**src/rtl/cordic_pkg.sv**
```systemverilog
// Shared types and constants for the time-shared CORDIC cosine scheduler:
// gain, arctangent table, angle/result types and the sequencer state encoding.
package cordic_pkg;

    localparam int CORDIC_WIDTH = 23;

    typedef logic signed [CORDIC_WIDTH-1:0] theta_t;
    typedef logic [CORDIC_WIDTH-2:0]        cos_t;

    // Pre-scales x so the rotation gain cancels and x ends at cos(theta).
    localparam theta_t K_GAIN = 23'h136E9D;

    localparam logic REQ_A = 1'b0;
    localparam logic REQ_B = 1'b1;

    typedef enum logic [1:0] {
        ST_IDLE = 2'd0,
        ST_ITER = 2'd1,
        ST_DONE = 2'd2
    } state_t;

    // atan(2^-idx) in unsigned Q1.21; entries beyond idx 7 are plain halvings.
    function automatic cos_t atan_lut(input logic [3:0] idx);
        cos_t val;
        case (idx)
            4'd0:    val = 22'h1921FB;
            4'd1:    val = 22'h0ED634;
            4'd2:    val = 22'h07D6DD;
            4'd3:    val = 22'h03FAB7;
            4'd4:    val = 22'h01FF56;
            4'd5:    val = 22'h00FFEB;
            4'd6:    val = 22'h007FFD;
            4'd7:    val = 22'h004000;
            4'd8:    val = 22'h002000;
            4'd9:    val = 22'h001000;
            4'd10:   val = 22'h000800;
            4'd11:   val = 22'h000400;
            4'd12:   val = 22'h000200;
            4'd13:   val = 22'h000100;
            4'd14:   val = 22'h000080;
            default: val = 22'h000040;
        endcase
        return val;
    endfunction

endpackage

```
**src/rtl/cordic_stage.sv**
```systemverilog
// One CORDIC rotation-mode micro-rotation; purely combinational, the
// scheduler owns every register around it.
module cordic_stage
    import cordic_pkg::*;
#(
    parameter int WIDTH = 23
) (
    input  logic signed [WIDTH-1:0] x,
    input  logic signed [WIDTH-1:0] y,
    input  logic signed [WIDTH-1:0] z,
    input  logic        [3:0]       shift,
    input  logic        [WIDTH-1:0] atan,
    output logic signed [WIDTH-1:0] x_next,
    output logic signed [WIDTH-1:0] y_next,
    output logic signed [WIDTH-1:0] z_next
);

    logic                    dir_s;
    logic signed [WIDTH-1:0] x_sh_s;
    logic signed [WIDTH-1:0] y_sh_s;

    // Rotate toward zero residual angle; all sums wrap at WIDTH bits.
    always_comb begin
        dir_s  = z[WIDTH-1];
        x_sh_s = x >>> shift;
        y_sh_s = y >>> shift;
        if (dir_s) begin
            x_next = x + y_sh_s;
            y_next = y - x_sh_s;
            z_next = z + $signed(atan);
        end else begin
            x_next = x - y_sh_s;
            y_next = y + x_sh_s;
            z_next = z - $signed(atan);
        end
    end

endmodule

```
**src/rtl/cordic_rr_sched.sv**
```systemverilog
// Round-robin scheduler that time-shares one iterative CORDIC stage between
// two angle requesters and returns tagged cosine results.
module cordic_rr_sched
    import cordic_pkg::*;
#(
    parameter int FRACS      = 21,
    parameter int INTS       = 1,
    parameter int WIDTH      = INTS + FRACS + 1,
    parameter int ITERATIONS = 15
) (
    input  logic             clk,
    input  logic             reset,
    input  logic             a_valid,
    output logic             a_ready,
    input  logic [WIDTH-1:0] a_theta,
    input  logic             b_valid,
    output logic             b_ready,
    input  logic [WIDTH-1:0] b_theta,
    output logic             out_valid,
    input  logic             out_ready,
    output logic [WIDTH-2:0] out_cos,
    output logic             out_tag
);

    state_t                  state_r;
    state_t                  state_s;
    logic signed [WIDTH-1:0] x_r;
    logic signed [WIDTH-1:0] y_r;
    logic signed [WIDTH-1:0] z_r;
    logic signed [WIDTH-1:0] x_s;
    logic signed [WIDTH-1:0] y_s;
    logic signed [WIDTH-1:0] z_s;
    logic        [3:0]       iter_r;
    logic                    tag_r;
    logic                    last_r;
    logic                    out_valid_r;
    logic        [WIDTH-2:0] out_cos_r;
    logic                    out_tag_r;
    logic                    grant_a_s;
    logic                    grant_b_s;
    logic                    last_iter_s;

    assign last_iter_s = (iter_r == 4'(ITERATIONS - 1));
    assign a_ready     = grant_a_s;
    assign b_ready     = grant_b_s;
    assign out_valid   = out_valid_r;
    assign out_cos     = out_cos_r;
    assign out_tag     = out_tag_r;

    cordic_stage #(
        .WIDTH (WIDTH)
    ) u_stage (
        .x      (x_r),
        .y      (y_r),
        .z      (z_r),
        .shift  (iter_r),
        .atan   (WIDTH'(atan_lut(iter_r))),
        .x_next (x_s),
        .y_next (y_s),
        .z_next (z_s)
    );

    // Grant: a lone requester wins; on contention the one not served last wins.
    always_comb begin
        grant_a_s = 1'b0;
        grant_b_s = 1'b0;
        if (!reset && state_r == ST_IDLE) begin
            grant_a_s = a_valid && (!b_valid || last_r == REQ_B);
            grant_b_s = b_valid && (!a_valid || last_r == REQ_A);
        end else begin
            grant_a_s = 1'b0;
            grant_b_s = 1'b0;
        end
    end

    // Sequencer next-state logic.
    always_comb begin
        state_s = state_r;
        case (state_r)
            ST_IDLE: begin
                if (grant_a_s || grant_b_s) state_s = ST_ITER;
                else                        state_s = ST_IDLE;
            end
            ST_ITER: begin
                if (last_iter_s) state_s = ST_DONE;
                else             state_s = ST_ITER;
            end
            ST_DONE: begin
                if (out_ready) state_s = ST_IDLE;
                else           state_s = ST_DONE;
            end
            default: state_s = ST_IDLE;
        endcase
    end

    // Sequencer state register.
    always_ff @(posedge clk) begin
        if (reset) state_r <= ST_IDLE;
        else       state_r <= state_s;
    end

    // Datapath, arbitration history and result registers.
    always_ff @(posedge clk) begin
        if (reset) begin
            x_r         <= '0;
            y_r         <= '0;
            z_r         <= '0;
            iter_r      <= 4'd0;
            tag_r       <= REQ_A;
            last_r      <= REQ_B;
            out_valid_r <= 1'b0;
            out_cos_r   <= '0;
            out_tag_r   <= 1'b0;
        end else begin
            case (state_r)
                ST_IDLE: begin
                    if (grant_a_s || grant_b_s) begin
                        x_r    <= WIDTH'(K_GAIN);
                        y_r    <= '0;
                        z_r    <= grant_b_s ? $signed(b_theta) : $signed(a_theta);
                        tag_r  <= grant_b_s;
                        iter_r <= 4'd0;
                    end
                end
                ST_ITER: begin
                    x_r    <= x_s;
                    y_r    <= y_s;
                    z_r    <= z_s;
                    iter_r <= iter_r + 4'd1;
                    if (last_iter_s) begin
                        out_valid_r <= 1'b1;
                        out_cos_r   <= x_s[WIDTH-2:0];
                        out_tag_r   <= tag_r;
                    end
                end
                ST_DONE: begin
                    if (out_ready) begin
                        out_valid_r <= 1'b0;
                        last_r      <= out_tag_r;
                    end
                end
                default: out_valid_r <= 1'b0;
            endcase
        end
    end

endmodule

```
**config.mk**
```make
export PLATFORM = ihp-sg13g2
export DESIGN_NAME = cordic_rr_sched
export DESIGN_NICKNAME = d
export VERILOG_FILES = /design/src/rtl/cordic_pkg.sv /design/src/rtl/cordic_stage.sv /design/src/rtl/cordic_rr_sched.sv
export SDC_FILE = /design/constraint.sdc
export NUM_CORES = 1
export LEC_CHECK = 0
export ABC_AREA = 1
export BUFFER_PORTS_ARGS = -buffer_cell sg13g2_buf_4
export CAP_MARGIN = 10
export CORE_MARGIN = 24
export CORE_UTILIZATION = 49
export DETAILED_ROUTE_END_ITERATION = 8
export HOLD_SLACK_MARGIN = 0.06
export MAX_ROUTING_LAYER = Metal4
export PLACE_DENSITY = 0.67
export SETUP_SLACK_MARGIN = 0.1
export SLEW_MARGIN = 20
export SYNTH_ARGS = -nofsm -noshare
export SYNTH_HDL_FRONTEND = slang
export SYNTH_HIERARCHICAL = 1
export SYNTH_SLANG_ARGS = --single-unit
```
**constraint.sdc**
```tcl
create_clock -name clk -period 8 [get_ports clk]
set_input_delay 0.8 -clock clk [delete_from_list [all_inputs] [get_ports clk]]
set_output_delay 0.8 -clock clk [all_outputs]
set_load 0.01 [all_outputs]
```
**ihp-sg13g2_excerpts/config.mk**
```make
# From ihp-sg13g2/config.mk (excerpt)
# The design's config.mk overrides what is set with ?=.
export DONT_USE_CELLS += \
sg13g2_lgcp_1 \
sg13g2_sighold \
sg13g2_slgcp_1 \
sg13g2_dfrbp_2
export IO_PLACER_V ?= Metal2
export IO_PLACER_H ?= Metal3
export CORE_MARGIN ?= 17.5
export PLACE_DENSITY ?= 0.65
export MIN_ROUTING_LAYER    ?= Metal2
export MAX_ROUTING_LAYER    ?= Metal5
```
**ihp-sg13g2_excerpts/tech.lef**
```lef
# From ihp-sg13g2/lef/sg13g2_tech.lef (excerpt)
LAYER Metal1
  TYPE ROUTING ;
  DIRECTION HORIZONTAL ;
  PITCH 0.42 ;
  WIDTH 0.16 ;
END Metal1
LAYER Metal2
  TYPE ROUTING ;
  DIRECTION VERTICAL ;
  PITCH 0.48 ;
  WIDTH 0.20 ;
END Metal2
LAYER Metal3
  TYPE ROUTING ;
  DIRECTION HORIZONTAL ;
  PITCH 0.42 ;
  WIDTH 0.20 ;
END Metal3
LAYER Metal4
  TYPE ROUTING ;
  DIRECTION VERTICAL ;
  PITCH 0.48 ;
  WIDTH 0.20 ;
END Metal4
LAYER Metal5
  TYPE ROUTING ;
  DIRECTION HORIZONTAL ;
  PITCH 0.42 ;
  WIDTH 0.20 ;
END Metal5
# From ihp-sg13g2/lef/sg13g2_stdcell.lef (excerpt)
SITE CoreSite
  CLASS CORE ;
  SIZE 0.48 BY 3.78 ;
END CoreSite
```
**ihp-sg13g2_excerpts/setRC.tcl**
```tcl
# From ihp-sg13g2/setRC.tcl (excerpt)
# Resistance in kohm and capacitance in pF, per um of wire. Final timing uses extracted values instead.
set_layer_rc -layer Metal2 -resistance 2.53519E-03 -capacitance 1.69121E-04
set_layer_rc -layer Metal3 -resistance 1.54329E-03 -capacitance 1.82832E-04
set_layer_rc -layer Metal4 -resistance 6.31424E-04 -capacitance 1.66454E-04
set_layer_rc -layer Metal5 -resistance 6.84051E-04 -capacitance 8.57431E-05
set_wire_rc -signal -resistance 2.07259E-03 -capacitance 1.73072E-04
set_wire_rc -clock -resistance 2.48603E-03 -capacitance 1.44812E-04
```
**ihp-sg13g2_excerpts/cells.lib**
```liberty
/* Excerpt of the cell library that the flow read, with its values unchanged. Cells: for some kinds
   of gate, the type with the most instances after synthesis (run 1). It also covers part of the
   worst setup path after layout (run 1). Some of that path's arcs have their delay table, with only
   the index points near the path's slews and loads. Where several tables fit an arc's edges, the
   slowest sets its delay; tables that set no delay on this path are left out. Further tables are
   examples, with their first few index points only. Everything else is left out. */
/* ihp-sg13g2/lib/sg13g2_stdcell_typ_1p20V_25C.lib */
library (sg13g2_stdcell_typ_1p20V_25C) {
  delay_model : table_lookup;
  capacitive_load_unit (1,pf);
  leakage_power_unit : "1pW";
  time_unit : "1ns";
  voltage_unit : "1V";
  input_threshold_pct_fall : 50;
  input_threshold_pct_rise : 50;
  nom_temperature : 25;
  nom_voltage : 1.2;
  output_threshold_pct_fall : 50;
  output_threshold_pct_rise : 50;
  slew_lower_threshold_pct_fall : 20;
  slew_lower_threshold_pct_rise : 20;
  slew_upper_threshold_pct_fall : 80;
  slew_upper_threshold_pct_rise : 80;
  operating_conditions (sg13g2_stdcell_typ_1p20V_25C) {
    process : 1;
    temperature : 25;
    voltage : 1.2;
  }
  power_lut_template (POWER_7x7ds1) {
    variable_1 : input_transition_time;
    variable_2 : total_output_net_capacitance;
  }
  lu_table_template (TIMING_DELAY_7x7ds1) {
    variable_1 : input_net_transition;
    variable_2 : total_output_net_capacitance;
  }
  cell (sg13g2_a21oi_1) {
    area : 9.072;
    cell_leakage_power : 114.477;
    pin (Y) {
      direction : "output";
      function : "!((A1*A2)+B1)";
      internal_power () {
        related_pin : "B1";
        rise_power (POWER_7x7ds1) {
          index_1 ("0.0186, 0.0966, 0.174");
          index_2 ("0.001, 0.0234");
          values ( \
            "0.00220478, 0.00264468", \
            "0.00214634, 0.00240001", \
            "0.00229774, 0.00232475" \
          );
        }
      }
    }
    pin (A1) {
      direction : "input";
      capacitance : 0.00301392;
    }
    pin (A2) {
      direction : "input";
      capacitance : 0.00304949;
    }
    pin (B1) {
      direction : "input";
      capacitance : 0.00287829;
    }
  }
  cell (sg13g2_a22oi_1) {
    area : 10.8486;
    pin (Y) {
      direction : "output";
      function : "!((A1*A2)+(B1*B2))";
      timing () {
        related_pin : "A1";
        timing_sense : negative_unate;
        timing_type : combinational;
        when : "(A2 * B1)";
        cell_rise (TIMING_DELAY_7x7ds1) {
          index_1 ("0.0186, 0.0966, 0.174");
          index_2 ("0.001, 0.0234");
          values ( \
            "0.0540753, 0.18555", \
            "0.082028, 0.218856", \
            "0.0986505, 0.246579" \
          );
        }
      }
    }
    pin (A1) {
      direction : "input";
      capacitance : 0.00310361;
    }
    pin (A2) {
      direction : "input";
      capacitance : 0.00309569;
    }
    pin (B1) {
      direction : "input";
      capacitance : 0.00303787;
    }
    pin (B2) {
      direction : "input";
      capacitance : 0.00301539;
    }
  }
  cell (sg13g2_buf_1) {
    area : 7.2576;
    pin (X) {
      direction : "output";
      function : "A";
      timing () {
        related_pin : "A";
        timing_sense : positive_unate;
        timing_type : combinational;
        cell_rise (TIMING_DELAY_7x7ds1) {
          index_1 ("0.0186, 0.0966, 0.174");
          index_2 ("0.0234, 0.039");
          values ( \
            "0.115315, 0.158891", \
            "0.149228, 0.192875", \
            "0.170779, 0.214343" \
          );
        }
      }
    }
    pin (A) {
      direction : "input";
      capacitance : 0.00226339;
    }
  }
  cell (sg13g2_dfrbpq_1) {
    area : 48.9888;
    pin (Q) {
      direction : "output";
      function : "IQ";
      timing () {
        related_pin : "CLK";
        timing_sense : non_unate;
        timing_type : rising_edge;
        cell_fall (TIMING_DELAY_7x7ds1) {
          index_1 ("0.0186, 0.0966");
          index_2 ("0.039, 0.0648, 0.108, 0.18");
          values ( \
            "0.243731, 0.300859, 0.396453, 0.555453", \
            "0.281603, 0.338701, 0.434144, 0.593605" \
          );
        }
      }
    }
    pin (CLK) {
      direction : "input";
      capacitance : 0.00276968;
    }
    pin (D) {
      direction : "input";
      capacitance : 0.00141962;
    }
    pin (RESET_B) {
      direction : "input";
      capacitance : 0.00508666;
    }
    ff (IQ,IQN) {
      clear : "RESET_B'";
      clocked_on : "CLK";
      next_state : "D";
    }
  }
  cell (sg13g2_inv_1) {
    area : 5.4432;
    cell_leakage_power : 63.0032;
    pin (Y) {
      direction : "output";
      function : "!(A)";
    }
    pin (A) {
      direction : "input";
      capacitance : 0.00286745;
    }
  }
  cell (sg13g2_inv_16) {
    area : 34.4736;
    pin (Y) {
      direction : "output";
      function : "!(A)";
      timing () {
        related_pin : "A";
        timing_sense : negative_unate;
        timing_type : combinational;
        cell_rise (TIMING_DELAY_7x7ds1) {
          index_1 ("0.0966, 0.174, 0.3294, 0.6408");
          index_2 ("0.001, 0.3744");
          values ( \
            "0.0333817, 0.130561", \
            "0.0403469, 0.16409", \
            "0.0485546, 0.216138", \
            "0.0576969, 0.291625" \
          );
        }
      }
    }
    pin (A) {
      direction : "input";
      capacitance : 0.0435406;
    }
  }
  cell (sg13g2_nand2_1) {
    area : 7.2576;
    cell_leakage_power : 81.2456;
    pin (Y) {
      direction : "output";
      function : "!(A*B)";
      internal_power () {
        related_pin : "B";
        rise_power (POWER_7x7ds1) {
          index_1 ("0.0186, 0.0966");
          index_2 ("0.001, 0.0234, 0.039");
          values ( \
            "0.00191815, 0.00206323, 0.00203896", \
            "0.00176814, 0.00192937, 0.00193448" \
          );
        }
      }
    }
    pin (A) {
      direction : "input";
      capacitance : 0.00288593;
    }
    pin (B) {
      direction : "input";
      capacitance : 0.00297812;
    }
  }
  cell (sg13g2_nand2_2) {
    area : 10.8864;
    pin (Y) {
      direction : "output";
      function : "!(A*B)";
      timing () {
        related_pin : "A";
        timing_sense : negative_unate;
        timing_type : combinational;
        cell_fall (TIMING_DELAY_7x7ds1) {
          index_1 ("0.0186, 0.0966");
          index_2 ("0.001, 0.0468, 0.078");
          values ( \
            "0.027759, 0.128487, 0.194985", \
            "0.0486642, 0.169885, 0.237191" \
          );
        }
      }
    }
    pin (A) {
      direction : "input";
      capacitance : 0.00559162;
    }
    pin (B) {
      direction : "input";
      capacitance : 0.00571313;
    }
  }
}
```
======== Word level (Yosys, flattened, before mapping) ========
Memories as Yosys holds them, arrays and structs flattened. A register that Yosys moved wholly into a read port is not among the register bits.
Cells that the tools add are included.
cells by class
  shifts and indexed selects .............. 2
  $add $sub $neg .......................... 7
  multiplexer cells ....................... 23
  bitwise gates (word level) .............. 2
  reduce and logical (&&, ||, !) cells .... 16
  equal/unequal tests ..................... 6
operators by type and width
  cell                                                                   number
  23-bit two-way mux                                                     7
  23-bit one-hot mux with 2 select lines                                 3
  23-bit adder                                                           3
  23-bit subtractor                                                      3
  23-bit by 4-bit >>> shifter with 23-bit output                         2
  4-bit two-way mux                                                      3
  4-bit one-hot mux with 2 select lines                                  1
  2-bit AND reduction                                                    4
  2-bit one-hot mux with 3 select lines                                  1
  1-bit two-way mux                                                      5
  4-bit by 1-bit adder with 4-bit output, second input constant          1
  4-bit equality test, second input constant                             1
  2-bit two-way mux                                                      2
  2-bit != test, second input constant                                   2
  1-bit logical AND                                                      3
  1-bit zero test                                                        3
  1-bit logical OR                                                       3
  1-bit one-hot mux with 3 select lines                                  1
  3-bit AND reduction                                                    1
  2-bit by 1-bit equality test with 1-bit output, second input constant  1
  2-bit equality test, second input constant                             1
  2-bit zero test                                                        1
  2-bit by 1-bit != test with 1-bit output, second input constant        1
  1-bit NOT                                                              2
  2-bit nonzero test                                                     1
word-level totals
  register bits after elaboration ......... 101
  memory bits (read-only) ................. 336
  memories ................................ 1
  logic and storage cells ................. 67
  bits of input ports ..................... 51
memory list
  name             words  bits a word  rd ports  clocked after memory_dff  write ports  line              text
  (no name shown)  16     21           1         1                         0            cordic_pkg.sv:25  case (idx)

======== Longest topological paths before layout ========
Gate-level depths: netlist (run 1).
  depth in word-level cells ............... 9
  mapped depth ............................ 40
  depth with buffers taken out ............ 40

======== By module ========
Netlist (run 1), hierarchy kept.
modules (own cells, without submodules)
  module           area an instance (µm²)  instances  cells each  seq. area each (µm²)
  cordic_stage     10612.4                 1          1147        0.0
  cordic_rr_sched  9988.8                  1          591         5976.6

======== Worst setup path before layout (run 1) ========
OpenSTA, ideal clock, no wires.
  path type ............................... register to register
  start ................................... reg iter_r[0]
  end ..................................... reg out_cos_r[21], in the netlist out_cos[21]
  stages on the path, launching flop included .. 30
  path slack .............................. 4999 ps
  required time ........................... 7874 ps
  data arrival time ....................... 2875 ps
  period minus slack after synthesis ...... 3001 ps
  cell sequence ........................... dfrbpq_1 > inv_8 > buf_16 > buf_16 > nand2_2 > nand3_1 > and2_1 > nand2_2 > nand2_2 > o21ai_1 > nand3b_1 > nand3b_1 > nand2b_1 > nand2b_2 > nor2_2 > nand4_1 > nor3_2 > nand2_2 > nor2b_2 > nand3_1 > nand2b_2 > inv_2 > a21oi_2 > a21oi_2 > xnor2_1 > nand2_1 > nor2b_1 > xnor2_1 > o21ai_1 > a21oi_1
on the way
  word-level cells in the longest chain between the ends .. 3
  elaborated cells on any way between the ends .. 6
  those cells by class .................... add/sub (2); eq/ne (1); shift (1); mux (1); reduce/logical (1)
ends and longest elaborated chain
  element                                                   line                                    text
  start, declared                                           cordic_rr_sched.sv:33                   logic [3:0] iter_r;
  start signal, assigned                                    cordic_rr_sched.sv:129                  iter_r <= iter_r + 4'd1;
  23-bit by 4-bit >>> shifter with 23-bit output (*)        cordic_stage.sv:26                      y_sh_s = y >>> shift;
  23-bit subtractor / 23-bit adder (equally long branches)  cordic_stage.sv:32, cordic_stage.sv:28
  23-bit two-way mux (*)                                    cordic_stage.sv:27                      if (dir_s) begin
  via x_s[21]                                               cordic_rr_sched.sv:30                   logic signed [WIDTH-1:0] x_s;
  end signal, assigned                                      cordic_rr_sched.sv:132                  out_cos_r <= x_s[WIDTH-2:0];
  end, declared                                             cordic_rr_sched.sv:37                   logic [WIDTH-2:0] out_cos_r;
Mark *: on every way through the listed nets, which the timed path passes. The rest lies on a longest branch.
A chain may end at the register's enable or synchronous reset.

======== Worst setup path after layout (run 1) ========
  start ................................... reg iter_r[1]
  end ..................................... reg y_r[22]
on the way
  word-level cells in the longest chain between the ends .. 4
  elaborated cells on any way between the ends .. 5
  those cells by class .................... add/sub (2); shift (1); mux (2)
ends and longest elaborated chain
  element                                                   line                                    text
  23-bit by 4-bit >>> shifter with 23-bit output (*)        cordic_stage.sv:25                      x_sh_s = x >>> shift;
  23-bit adder / 23-bit subtractor (equally long branches)  cordic_stage.sv:33, cordic_stage.sv:29
  23-bit two-way mux (*)                                    cordic_stage.sv:27
  via y_s[22]                                               cordic_rr_sched.sv:31                   logic signed [WIDTH-1:0] y_s;
  23-bit one-hot mux with 2 select lines (*)                cordic_rr_sched.sv:115                  case (state_r)
  end signal, assigned                                      cordic_rr_sched.sv:127                  y_r <= y_s;
  end, declared                                             cordic_rr_sched.sv:28                   logic signed [WIDTH-1:0] y_r;
Marks and branches as above.

======== Use of the excerpt's cells after synthesis (run 1) ========
instances and area
  cell type         number  total area (µm²)
  nand2_1           307     2228.1
  a21oi_1           181     1642.0
  inv_1             163     887.2
  dfrbpq_1          122     5976.6
  nand2_2           53      577.0
  buf_1             51      370.1
  a22oi_1           34      368.9
  inv_16            1       34.5
  other types (31)  826     8516.8
  all cells         1738    20601.2

======== Worst setup path after layout (run 1), arc by arc ========
With extracted wires. A load is pins plus wire; the timer also models wire resistance, so a delay can differ from the table's value at that load.
launch
  path type ............................... register to register
  clock arrival at the launching flip-flop .. 0.3738 ns
arcs
  cell type        timing arc  edges       wire delay to the input (ns)  input slew (ns)  output load (pF)  arc delay (ns)
  dfrbpq_1         CLK->Q      rise->fall  0.0000                        0.0340           0.0649            0.3076
  inv_16           A->Y        fall->rise  0.0012                        0.2025           0.0326            0.0530
  buf_1            A->X        rise->rise  0.0004                        0.0444           0.0276            0.1380
  buf_1            A->X        rise->rise  0.0003                        0.1183           0.0359            0.1898
  buf_1            A->X        rise->rise  0.0009                        0.1522           0.0342            0.1945
  buf_1            A->X        rise->rise  0.0007                        0.1454           0.0333            0.1903
  nand3_1          C->Y        rise->fall  0.0006                        0.1419           0.0061            0.1260
  nand3_1          B->Y        fall->rise  0.0001                        0.0797           0.0051            0.0650
  nand3_1          B->Y        rise->fall  0.0001                        0.0573           0.0095            0.1193
  nand2_2          A->Y        fall->rise  0.0000                        0.1061           0.0243            0.0875
  nand3_1          C->Y        rise->fall  0.0002                        0.0796           0.0132            0.1529
  nor2_2           B->Y        fall->rise  0.0003                        0.1332           0.0110            0.0965
  [12 not listed]  n/a         n/a         n/a                           n/a              n/a               n/a
  nand3_1          B->Y        fall->rise  0.0000                        0.0551           0.0114            0.0752
  inv_1            A->Y        rise->fall  0.0001                        0.0722           0.0088            0.0577
  o21ai_1          A2->Y       fall->rise  0.0000                        0.0419           0.0075            0.1133
  nand2_2          B->Y        rise->fall  0.0000                        0.1079           0.0142            0.0926
  nand2_2          A->Y        fall->rise  0.0002                        0.0603           0.0075            0.0415
  nand3_1          A->Y        rise->fall  0.0001                        0.0325           0.0105            0.1070
  nand2_2          A->Y        fall->rise  0.0001                        0.1103           0.0079            0.0548
  nand2_1          A->Y        rise->fall  0.0000                        0.0425           0.0066            0.0622
  nand2_2          A->Y        fall->rise  0.0001                        0.0521           0.0064            0.0374
  nand2_2          A->Y        rise->fall  0.0000                        0.0298           0.0054            0.0408
  a22oi_1          A1->Y       fall->rise  0.0001                        0.0314           0.0043            0.0783
  nor2_1           B->Y        rise->fall  0.0000                        0.0951           0.0022            0.0467
at the end point
  data arrival time ....................... 4.1757 ns
  required time ........................... 8.2403 ns
  path slack .............................. 4.0646 ns

==> out/summary.txt, run 1 <==
Rows = 53
Num CTS Buffers = 49
Ports = 77
Initial Utilization = 50.17%
RR Startpoint = iter_r[1]
Post-Layout Cell Count = 2018
Synth Cell Area = 20600 sq um
Worst Hold End = out_cos[8]
Pins over their fanout limit = 1
Detailed Route WL = 41340 um
Status = complete, but fails checks
Detailed Place HPWL = 33630 um
Seq pwr share = 32.4%
Max cap viols = 0
Fin crit share = 49.19%
Worst EP arrival = 4180 ps
Die Width = 253.1 um
Router iterations before antenna repair = 5
Setup crit end kind = flop
Least-Margin Pin Slew = 374.9 ps
DRC = 0
Core region area = 41060 sq um
CTS root buf = buf_8
Final nets = 2065
Hold Path Stages = 2
Slowest cell on crit path = dfrbpq_1
Largest net degree at the start of global routing = 17
Fin. Hold Viols = 0
Share of layout cells above drive strength 1 = 10.70%
Die Y = 253.1 um
Critical path startpoint = iter_r[1]
Syn Area/Cell = 11.85 sq um
Max Freq = 254.1 MHz
GR Overflow Total = 0
Vias in the first global route = 11610
Clock share of power = 28.1%
Drt wl/cell = 20.49 um
Number of library cell types mapped by synthesis = 39
Reg-to-Reg End = y_r[22]
Gate power share = 39.5%
Synthesis Warnings = 4
VDD IR max = 4102 uV
RSZ-0062 raised after global routing = no
Crit start category = flop
CTS tree = built
Gr usage total = 11.86%
Fillers = 2431
Register area share after synthesis = 29.01%
Sw Pwr = 1.022 mW
Number of hold buffers added after CTS = 0
Worst reg-to-reg path cell count = 35
Cell leakage power = 1183 nW
Clock Skew = 12.01 ps
Worst-path clk slew = 30 ps
WS Path Type = reg2reg
Initial antenna violation count = 0
GPL Wtd Cong = 0.6295
Latest clock arrival within the worst-skew pair = 370 ps
IO Port Bufs = 76
Routed Antenna Nets = 0
Dpl cells = 1963
Fin crit period = 3935 ps
CP peak stage delay = 310 ps
#FFs+latches synth = 122
CTS resizes = 0
Mapped Cells = 1738
Well Taps = 0
Sw Share = 33.84%
Final setup fails = 0
Worst Path Required = 8240 ps
Vias/cell = 5.580
First-pass GRT wire length = 68010 um
Setup TNS = 0 ps
DR vias = 11260
Reg2reg setup slack = 4060 ps
PwrDens = 126.5 nW/um^2
CTS H-tree depth = 5
Post-CTS Setup Bufs = 0
Die ar. = 64030 sq um
Register Area = 5977 sq um
Tightest Hold Check Type = reg2reg
DR iter-0 viols = 524
ANT cells = 0
Hold path start = out_cos[8]
Multi-input gate area = 12550 sq um
Relative slew slack = 85.05%
Failing checks = fanout limit
Critical path peak fanout = 8
# clock sinks = 122
Int Pwr = 1.997 mW
Clock tree buffer depth = 3
Area Growth Syn to Fin = 15.90%
Fin. max-slew vios = 0
Main synth FF type = dfrbpq_1
-- cells in the mapped netlist, types with 11 or more instances --
cell type,number,share of area [%]
nand2_1,307,11
nand3_1,182,8.0
a21oi_1,181,8.0
inv_1,163,4.3
nor2_1,145,5.1
dfrbpq_1,122,29
o21ai_1,120,5.3
nand2b_1,77,3.4
xnor2_1,76,5.4
nand2_2,53,2.8
buf_1,51,1.8
xor2_1,45,3.2
nor2b_1,38,1.7
a22oi_1,34,1.8
and2_1,15,0.66
buf_2,13,0.57
buf_8,12,1.4
nor2_2,12,0.63
or2_1,12,0.53
nand3b_1,11,0.68
-- cells in the final DEF, fill, tap and decap left out, types with 8 or more instances in the layout --
master    count
inv_1       169
and2_1       15
nand2b_1     77
buf_16       16
nand2_2      53
a21oi_1     181
nand3_1     182
nor2_2       12
buf_8        33
tiehi       122
nand2_1     307
nand3b_1     11
a21o_1        8
or2_1        12
dfrbpq_1    122
xnor2_1      76
nor2b_1      38
o21ai_1     120
nor2_1      145
buf_1       112
nor3_1        8
a22oi_1      34
xor2_1       45
buf_4        76
-- worst max-delay path, delay by kind of cell, from the launching register on --
kind | cells | cell delay, ps
AO/OA/AOI/OAI | 2 | 190
buffers and inverters | 6 | 820
flip-flops | 1 | 310
AND/OR/NAND/NOR | 27 | 2470
-- per-layer routing --
metal   up-vias  global-route usage, %  routed length (um)
Metal1     6170                      -                   -
Metal2     4922                  19.30               20240
Metal3      168                  15.25               20130
Metal4        0                 0.1008                 978
Metal5        -                      -                   0
-- power groups by stage --
stage               registers (mW)  logic (mW)  clock network [mW]
finish                       0.978        1.19               0.850
global route                 0.988        1.34               0.895
CTS                          0.979        1.19               0.860
detailed placement           0.986        1.18                   0
global placement             0.984        1.16                   0
floorplan                    0.963       0.984                   0
-- area by class of cell --
| cell class | count | share of cell area (%) |
|---|---|---|
| Clock buffer | 49 | 6.299 |
| Clock inverter | 6 | 0.1368 |
| Inverter | 172 | 4.164 |
| Multi-Input combinational cell | 1356 | 52.55 |
| Sequential cell | 122 | 25.03 |
| Tie cell | 125 | 3.799 |
| Timing Repair Buffer | 188 | 8.024 |
-- cells by family after synthesis --
kind of cell	count (synthesis)	share of synthesized area, %
buffers and inverters	258	10.02
muxes	2	0.1761
DFF	122	29.01
other	2	0.07046
xor gates and xnor gates	121	8.525
AOI/OAI and AO/OA	354	16.31
and+or+nand+nor	879	35.88
-- worst max-delay path by stage --
stage | endpoint | slack [ps] | cells after the start
after floorplan | out_cos[21] | 5000 | 29
after global placement | y_r[22] | 4240 | 36
after detailed placement | y_r[22] | 4130 | 35
after CTS | y_r[22] | 4090 | 34
after global routing | y_r[22] | 3630 | 34
final | y_r[22] | 4060 | 35
-- per-stage QoR --
stage	utilization, %	cell area [sq um]	hold WS, ps	setup WS, ps	total power, mW
after floorplan	-	21500	287.9	4999	1.947
after global placement	54.41	22340	279.6	4241	2.141
after detailed placement	54.41	22340	282.4	4130	2.163
after CTS	58.15	23880	290.7	4088	3.025
after global routing	58.15	23880	300.8	3632	3.225
final	58.15	23880	285.5	4065	3.021
No activity file was read; power rests on OpenSTA's default activity.
==> run 2: changes to the inputs <==
- clock period: 8 -> 3.9 ns (I/O delays scaled with it)
==> out/summary.txt, run 2 (synthesis results as in run 1) <==
Metal2 Use GR = 19.74% (was 19.30%)
CTS root buf = buf_8 (unchanged)
GRT Metal4 Usage = 0.1008% (unchanged)
Area Growth Syn to Fin = 17.01% (was 15.90%)
Fin. Hold Viols = 0 (unchanged)
Most common cell after layout, fill and taps aside = nand2_1 (unchanged)
Seq pwr share = 32.2% (was 32.4%)
Worst Path Required = 4140 ps (was 8240 ps)
Status = complete, but fails checks (unchanged)
Failing checks = fanout limit (unchanged)
Router iterations before antenna repair = 5 (unchanged)
Worst slack at placement = 276.3 ps (was 4130 ps)
Relative slew slack = 82.84% (was 85.05%)
Die Width = 253.1 um (unchanged)
Vias in the first global route = 11680 (was 11610)
DR iter-0 viols = 530 (was 524)
First-pass GRT wire length = 68290 um (was 68010 um)
Core region area = 41060 sq um (unchanged)
Well Taps = 0 (unchanged)
DR vias = 11460 (was 11260)
Final setup fails = 0 (unchanged)
Largest net degree at the start of global routing = 17 (unchanged)
GPL Wtd Cong = 0.6553 (was 0.6295)
# clock sinks = 122 (unchanged)
Reg2reg setup slack = 360 ps (was 4060 ps)
CP peak stage delay = 280 ps (was 310 ps)
PwrDens = 258.6 nW/um^2 (was 126.5 nW/um^2)
Die ar. = 64030 sq um (unchanged)
Drt wl/cell = 20.61 um (was 20.49 um)
Tightest Hold Check Type = in2reg (was reg2reg)
Metal3 usage = 15.14% (was 15.25%)
Routed Antenna Nets = 0 (unchanged)
Max cap viols = 0 (unchanged)
Gr usage total = 11.96% (was 11.86%)
Commonest non-fill, non-tap cells in the layout = 306 x nand2_1, 182 x nand3_1, 178 x a21oi_1, 169 x inv_1, 144 x nor2_1 (was 307 x nand2_1, 182 x nand3_1, 181 x a21oi_1, 169 x inv_1, 145 x nor2_1)
CTS tree = built (unchanged)
VDD IR max = 11560 uV (was 4102 uV)
Fin crit share = 90.68% (was 49.19%)
Worst-path clk slew = 30 ps (about the same)
Max Freq = 282.8 MHz (was 254.1 MHz)
Clock share of power = 27.9% (was 28.1%)
Latest clock arrival within the worst-skew pair = 370 ps (about the same)
Int Pwr = 4.120 mW (was 1.997 mW)
Initial antenna violation count = 0 (unchanged)
Clock tree buffer depth = 3 (unchanged)
Ports = 77 (unchanged)
Most used cell, CP = nand3_1
Core Util, Final = 58.71% (was 58.15%)
CTS H-tree depth = 5 (unchanged)
RSZ-0062 raised after global routing = no (unchanged)
Die Y = 253.1 um (unchanged)
Sw Pwr = 2.113 mW (was 1.022 mW)
Slowest cell on crit path = dfrbpq_2 (was dfrbpq_1)
Share of layout cells above drive strength 1 = 11.78% (was 10.70%)
DRC = 0 (unchanged)
Least-Margin Pin Slew = 430.2 ps (was 374.9 ps)
Vias/cell = 5.625 (was 5.580)
Fillers = 2439 (was 2431)
Clock Skew = 7.802 ps (was 12.01 ps)
Fin. max-slew vios = 0 (unchanged)
Pins over their fanout limit = 1 (unchanged)
Detailed Route WL = 42010 um (was 41340 um)
Critical path peak fanout = 6 (was 8)
Sw Share = 33.89% (was 33.84%)
WS Path Type = reg2reg (unchanged)
Fin crit period = 3536 ps (was 3935 ps)
GR Overflow Total = 0 (unchanged)
Cell leakage power = 1172 nW (was 1183 nW)
Gate power share = 39.9% (was 39.5%)
GRT busiest layer = Metal2 (unchanged)
Setup crit end kind = flop (unchanged)
IO Port Bufs = 76 (unchanged)
Rows = 53 (unchanged)
Final WS setup = 363.6 ps (was 4065 ps)
Num CTS Buffers = 49 (unchanged)
Worst EP arrival = 3780 ps (was 4180 ps)
Initial Utilization = 50.17% (unchanged)
Detailed Place HPWL = 34140 um (was 33630 um)
Crit start category = flop (unchanged)
Final nets = 2085 (was 2065)
ANT cells = 0 (unchanged)
Setup TNS = 0 ps (unchanged)
-- run 2: cell count changes in the layout (fill, tap and decap cells not counted), moves of 3 or more --
cell / change
buf_2: +11
buf_1: +5
buf_4: +4
a21oi_1: -3
a21oi_2: +3
-- run 2: power by group through the flow --
stage	Sequential, mW	Clock, mW	Combinational (mW)
after global routing	2.03	1.83	2.81
after global placement	2.02	0	2.38
after CTS	2.01	1.76	2.44
after detailed placement	2.03	0	2.42
after floorplan	1.98	0	2.02
final	2.01	1.74	2.49
-- run 2: stage by stage --
step | total power [mW] | instances | hold slack, ps | instance area [sq um]
4_1_cts | 6.207 | 2030 | 163.0 | 23970
3_5_place_dp | 4.445 | 1975 | 280.8 | 22440
3_3_place_gp | 4.401 | 1975 | 281.2 | 22440
2_1_floorplan | 3.994 | 1861 | 287.9 | 21500
6_report | 6.234 | 2038 | 189.7 | 24110
5_1_grt | 6.668 | 2038 | 155.3 | 24110
-- run 2: critical path: cells and delay by family (launching register included) --
| family | cells | cell delay (ps) |
|---|---|---|
| flops | 1 | 280 |
| compound gates | 2 | 160 |
| buf+inv | 3 | 430 |
| xor+xnor | 1 | 130 |
| simple gates | 23 | 2400 |
-- run 2: timing repair --
action | 4_1_cts | 5_1_grt
setup buffers | 0 | 8
endpoints found under the hold margin | 0 | 0
endpoints found under the setup margin | 0 | 21
resized for setup | 0 | 21
hold buffers | 0 | 0
-- run 2: path summary, 6_finish.rpt --
check / start / endpoint / cells after the start
hold reg to reg: out_cos[7] / out_cos[7] / 2
setup / recovery: iter_r[1] / out_cos[21] / 29
setup reg to reg: iter_r[1] / out_cos[21] / 29
hold / removal: out_ready / out_valid / 2
-- run 2: area by class of cell --
| class | count | area [sq um] | share of cell area, % |
|---|---|---|---|
| inverters | 172 | 994.3 | 4.125 |
| repair buffers | 208 | 2110 | 8.754 |
| clock inverters | 6 | 32.66 | 0.1355 |
| tie cells | 125 | 907.2 | 3.763 |
| clock buffers | 49 | 1504 | 6.240 |
| multi-input cells | 1356 | 12580 | 52.18 |
| flip-flops and latches | 122 | 5980 | 24.81 |
-- run 2: per-layer routing --
metal   wire length [um]  share of wire, %
Metal4              1472               3.5
Metal2             20690                49
Metal3             19840                47
Metal5                 0                 0
==> run 3: changes to the inputs <==
- ABC_AREA: 1 -> unset
- BUFFER_PORTS_ARGS: -buffer_cell sg13g2_buf_4 -> -buffer_cell sg13g2_buf_2
- PLACE_DENSITY: 0.67 -> 0.66
==> out/summary.txt, run 3 <==
CTS H-tree depth = 5 (unchanged)
Area Growth Syn to Fin = 14.49% (was 17.01%)
Worst path bufs/invs = 7 (was 3)
DR iter-0 viols = 696 (was 530)
Vias in the first global route = 12940 (was 11680)
Total power = 7.147 mW (was 6.234 mW)
Gate power share = 46.6% (was 39.9%)
Core region area = 48830 sq um (was 41060 sq um)
Clock tree buffer depth = 3 (unchanged)
First-pass GRT wire length = 80890 um (was 68290 um)
RSZ-0062 raised after global routing = no (unchanged)
Vias/cell = 6.280 (was 5.625)
GR Overflow Total = 0 (unchanged)
Syn Area/Cell = 13.79 sq um (was 11.85 sq um)
Least-Margin Pin Slew = 559.1 ps (was 430.2 ps)
ANT cells = 0 (unchanged)
Setup crit end kind = flop (unchanged)
Most used cell, CP = a221oi_1 (was nand3_1)
Clock Skew = 18.30 ps (was 7.802 ps)
Max cap viols = 0 (unchanged)
VDD IR max = 7243 uV (was 11560 uV)
Main synth FF type = dfrbpq_1 (unchanged)
Relative slew slack = 77.70% (was 82.84%)
Final setup fails = 0 (unchanged)
Fin crit period = 3624 ps (was 3536 ps)
Failing checks = fanout limit (unchanged)
Seq pwr share = 28.7% (was 32.2%)
#FFs+latches synth = 122 (unchanged)
CTS root buf = buf_8 (unchanged)
Die Width = 270.8 um (was 253.1 um)
Router iterations before antenna repair = 5 (unchanged)
Synth area leaders = dfrbpq_1 25%, mux4_1 8.0%, xnor2_1 7.1% (was dfrbpq_1 29%, nand2_1 11%, nand3_1 8.0%)
Slowest cell on crit path = mux4_1 (was dfrbpq_2)
Synth Cell Area = 24320 sq um (was 20600 sq um)
Share of layout cells above drive strength 1 = 10.26% (was 11.78%)
Fin. Hold Viols = 0 (unchanged)
DR WL Metal4 = 1617 um (was 1472 um)
Top post-synthesis cells by count = 176 x o21ai_1, 175 x nand2_1, 137 x a21oi_1, 128 x nor2_1, 122 x dfrbpq_1 (was 307 x nand2_1, 182 x nand3_1, 181 x a21oi_1, 163 x inv_1, 145 x nor2_1)
Hold path start = out_ready (unchanged)
Worst EP arrival = 3870 ps (was 3780 ps)
Cell family with most CP delay = compound AO/OA/AOI/OAI gates (was simple AND/OR/NAND/NOR gates)
Clock share of power = 24.7% (was 27.9%)
Core Util, Final = 57.02% (was 58.71%)
Max Freq = 275.9 MHz (was 282.8 MHz)
Sw Share = 35.70% (was 33.89%)
Well Taps = 0 (unchanged)
Number of library cell types mapped by synthesis = 47 (was 39)
Tightest Hold Check Type = in2reg (unchanged)
Die Y = 270.8 um (was 253.1 um)
Critical path peak fanout = 8 (was 6)
Die ar. = 73320 sq um (was 64030 sq um)
Detailed Route WL = 52160 um (was 42010 um)
DR vias = 13230 (was 11460)
Worst-path clk slew = 30 ps (about the same)
Worst slack at placement = 27.20 ps (was 276.3 ps)
Drt wl/cell = 24.77 um (was 20.61 um)
CP peak stage delay = 250 ps (was 280 ps)
RR Startpoint = iter_r[1] (unchanged)
# clock sinks = 122 (unchanged)
Wl on Metal2 = 26470 um (was 20690 um)
Fin. max-slew vios = 0 (unchanged)
Routed Antenna Nets = 0 (unchanged)
Num CTS Buffers = 49 (unchanged)
DR WL Metal3 = 24080 um (was 19840 um)
Status = complete, but fails checks (unchanged)
Pins over their fanout limit = 1 (unchanged)
Synthesis Warnings = 4 (unchanged)
Latest clock arrival within the worst-skew pair = 380 ps (was 370 ps)
DRC = 0 (unchanged)
Crit start category = flop (unchanged)
CTS tree = built (unchanged)
Top-count cell post-synth = o21ai_1 (was nand2_1)
Fin crit share = 92.94% (was 90.68%)
Number of hold buffers added after CTS = 0 (unchanged)
Most common cell after layout, fill and taps aside = buf_1 (was nand2_1)
Top-area cell type share of the netlist area = 24.58% (was 29.01%)
Cell leakage power = 1447 nW (was 1172 nW)
Commonest non-fill, non-tap cells in the layout = 217 x buf_1, 176 x o21ai_1, 173 x nand2_1, 135 x a21oi_1, 126 x nor2_1 (was 306 x nand2_1, 182 x nand3_1, 178 x a21oi_1, 169 x inv_1, 144 x nor2_1)
Detailed Place HPWL = 40470 um (was 34140 um)
Critical path startpoint = iter_r[1] (unchanged)
Final nets = 2153 (was 2085)
Register area share after synthesis = 24.58% (was 29.01%)
Yosys top cell by area = dfrbpq_1 (unchanged)
WS Path Type = reg2reg (unchanged)
Largest net degree at the start of global routing = 17 (unchanged)
Gr usage total = 12.56% (was 11.96%)
Initial antenna violation count = 0 (unchanged)
Rows = 58 (was 53)
PwrDens = 256.7 nW/um^2 (was 258.6 nW/um^2)
Ports = 77 (unchanged)
Final WS setup = 275.5 ps (was 363.6 ps)
Worst Path Required = 4150 ps (was 4140 ps)
Int Pwr = 4.593 mW (was 4.120 mW)
Setup TNS = 0 ps (unchanged)
Mapped Cells = 1764 (was 1738)
GPL Wtd Cong = 0.6228 (was 0.6553)
IO Port Bufs = 76 (unchanged)
Sw Pwr = 2.552 mW (was 2.113 mW)
Initial Utilization = 49.80% (was 50.17%)
run 3: changes by cell type after synthesis, sizes merged, moves of 43 or more:
cell / before / now
nand2: 360 / 176
nand3: 182 / 62
inv: 172 / 68
mux2: 2 / 87
buf: 86 / 169
o21ai: 120 / 176
mux4: 0 / 51
a21oi: 187 / 141
xnor2: 76 / 119
run 3: final timing paths:
path | to | slack (ps) | cells after the start
max | x_r[20] | 280 | 27
min | last_r | 230 | 3
max reg2reg | x_r[20] | 280 | 27
min reg2reg | out_cos[8] | 300 | 2
run 3: area by class of cell:
cell class | count | area [sq um]
inverters | 68 | 379.2
clock buffers | 49 | 1504
clock inverters | 6 | 32.66
flip-flops and latches | 122 | 5984
fillers | 2776 | 20990
multi-input cells | 1403 | 16290
tie cells | 127 | 921.7
repair buffers | 331 | 2729
run 3: per-layer routing:
metal / GRT usage (%) / vias to the layer above / share of wire (%)
Metal5: - / - / 0
Metal4: 0.1121 / 0 / 3.1
Metal3: 15.50 / 339 / 46
Metal2: 21.26 / 6041 / 51
Metal1: - / 6845 / -
run 3: power by group through the flow:
stage | clock network (mW) | logic [mW] | registers, mW
2_1_floorplan | 0 | 2.67 | 1.94
3_3_place_gp | 0 | 3.06 | 2.06
3_5_place_dp | 0 | 3.11 | 2.06
4_1_cts | 1.79 | 3.15 | 2.05
5_1_grt | 1.86 | 3.67 | 2.07
6_report | 1.77 | 3.33 | 2.05
run 3: worst register-to-register path: cells and delay by family, from the launching register on:
family | cells | stage delay, ps
flops | 1 | 220
xor+xnor | 1 | 130
compound gates | 11 | 1450
buf+inv | 7 | 730
simple gates | 7 | 750
mux | 1 | 250
run 3: logic make-up (layout without fill, tap and decap cells):
| logic type | count (synthesis) | after routing | share of synthesized area, % |
|---|---|---|---|
| AO/OA/AOI/OAI | 426 | 426 | 17.47 |
| XOR/XNOR | 179 | 179 | 10.69 |
| buffers and inverters | 237 | 454 | 8.932 |
| flip-flops | 122 | 122 | 24.58 |
| multiplexers | 138 | 138 | 14.49 |
| other | 2 | 127 | 0.05969 |
| AND/OR/NAND/NOR | 660 | 660 | 23.79 |
run 3: repair_timing:
item | in CTS | in global routing
setup endpoints to repair | 6 | 19
pin swaps | 2 | 43
gates resized for setup | 5 | 45
setup buffers | 3 | 57
run 3: through the flow:
stage	hold WS, ps	instance area, sq um	instances
floorplan	264.3	25230	1889
global placement	278.2	25630	1991
detailed placement	286.0	25630	1991
CTS	204.7	27220	2049
global route	179.6	27840	2106
finish	228.6	27840	2106
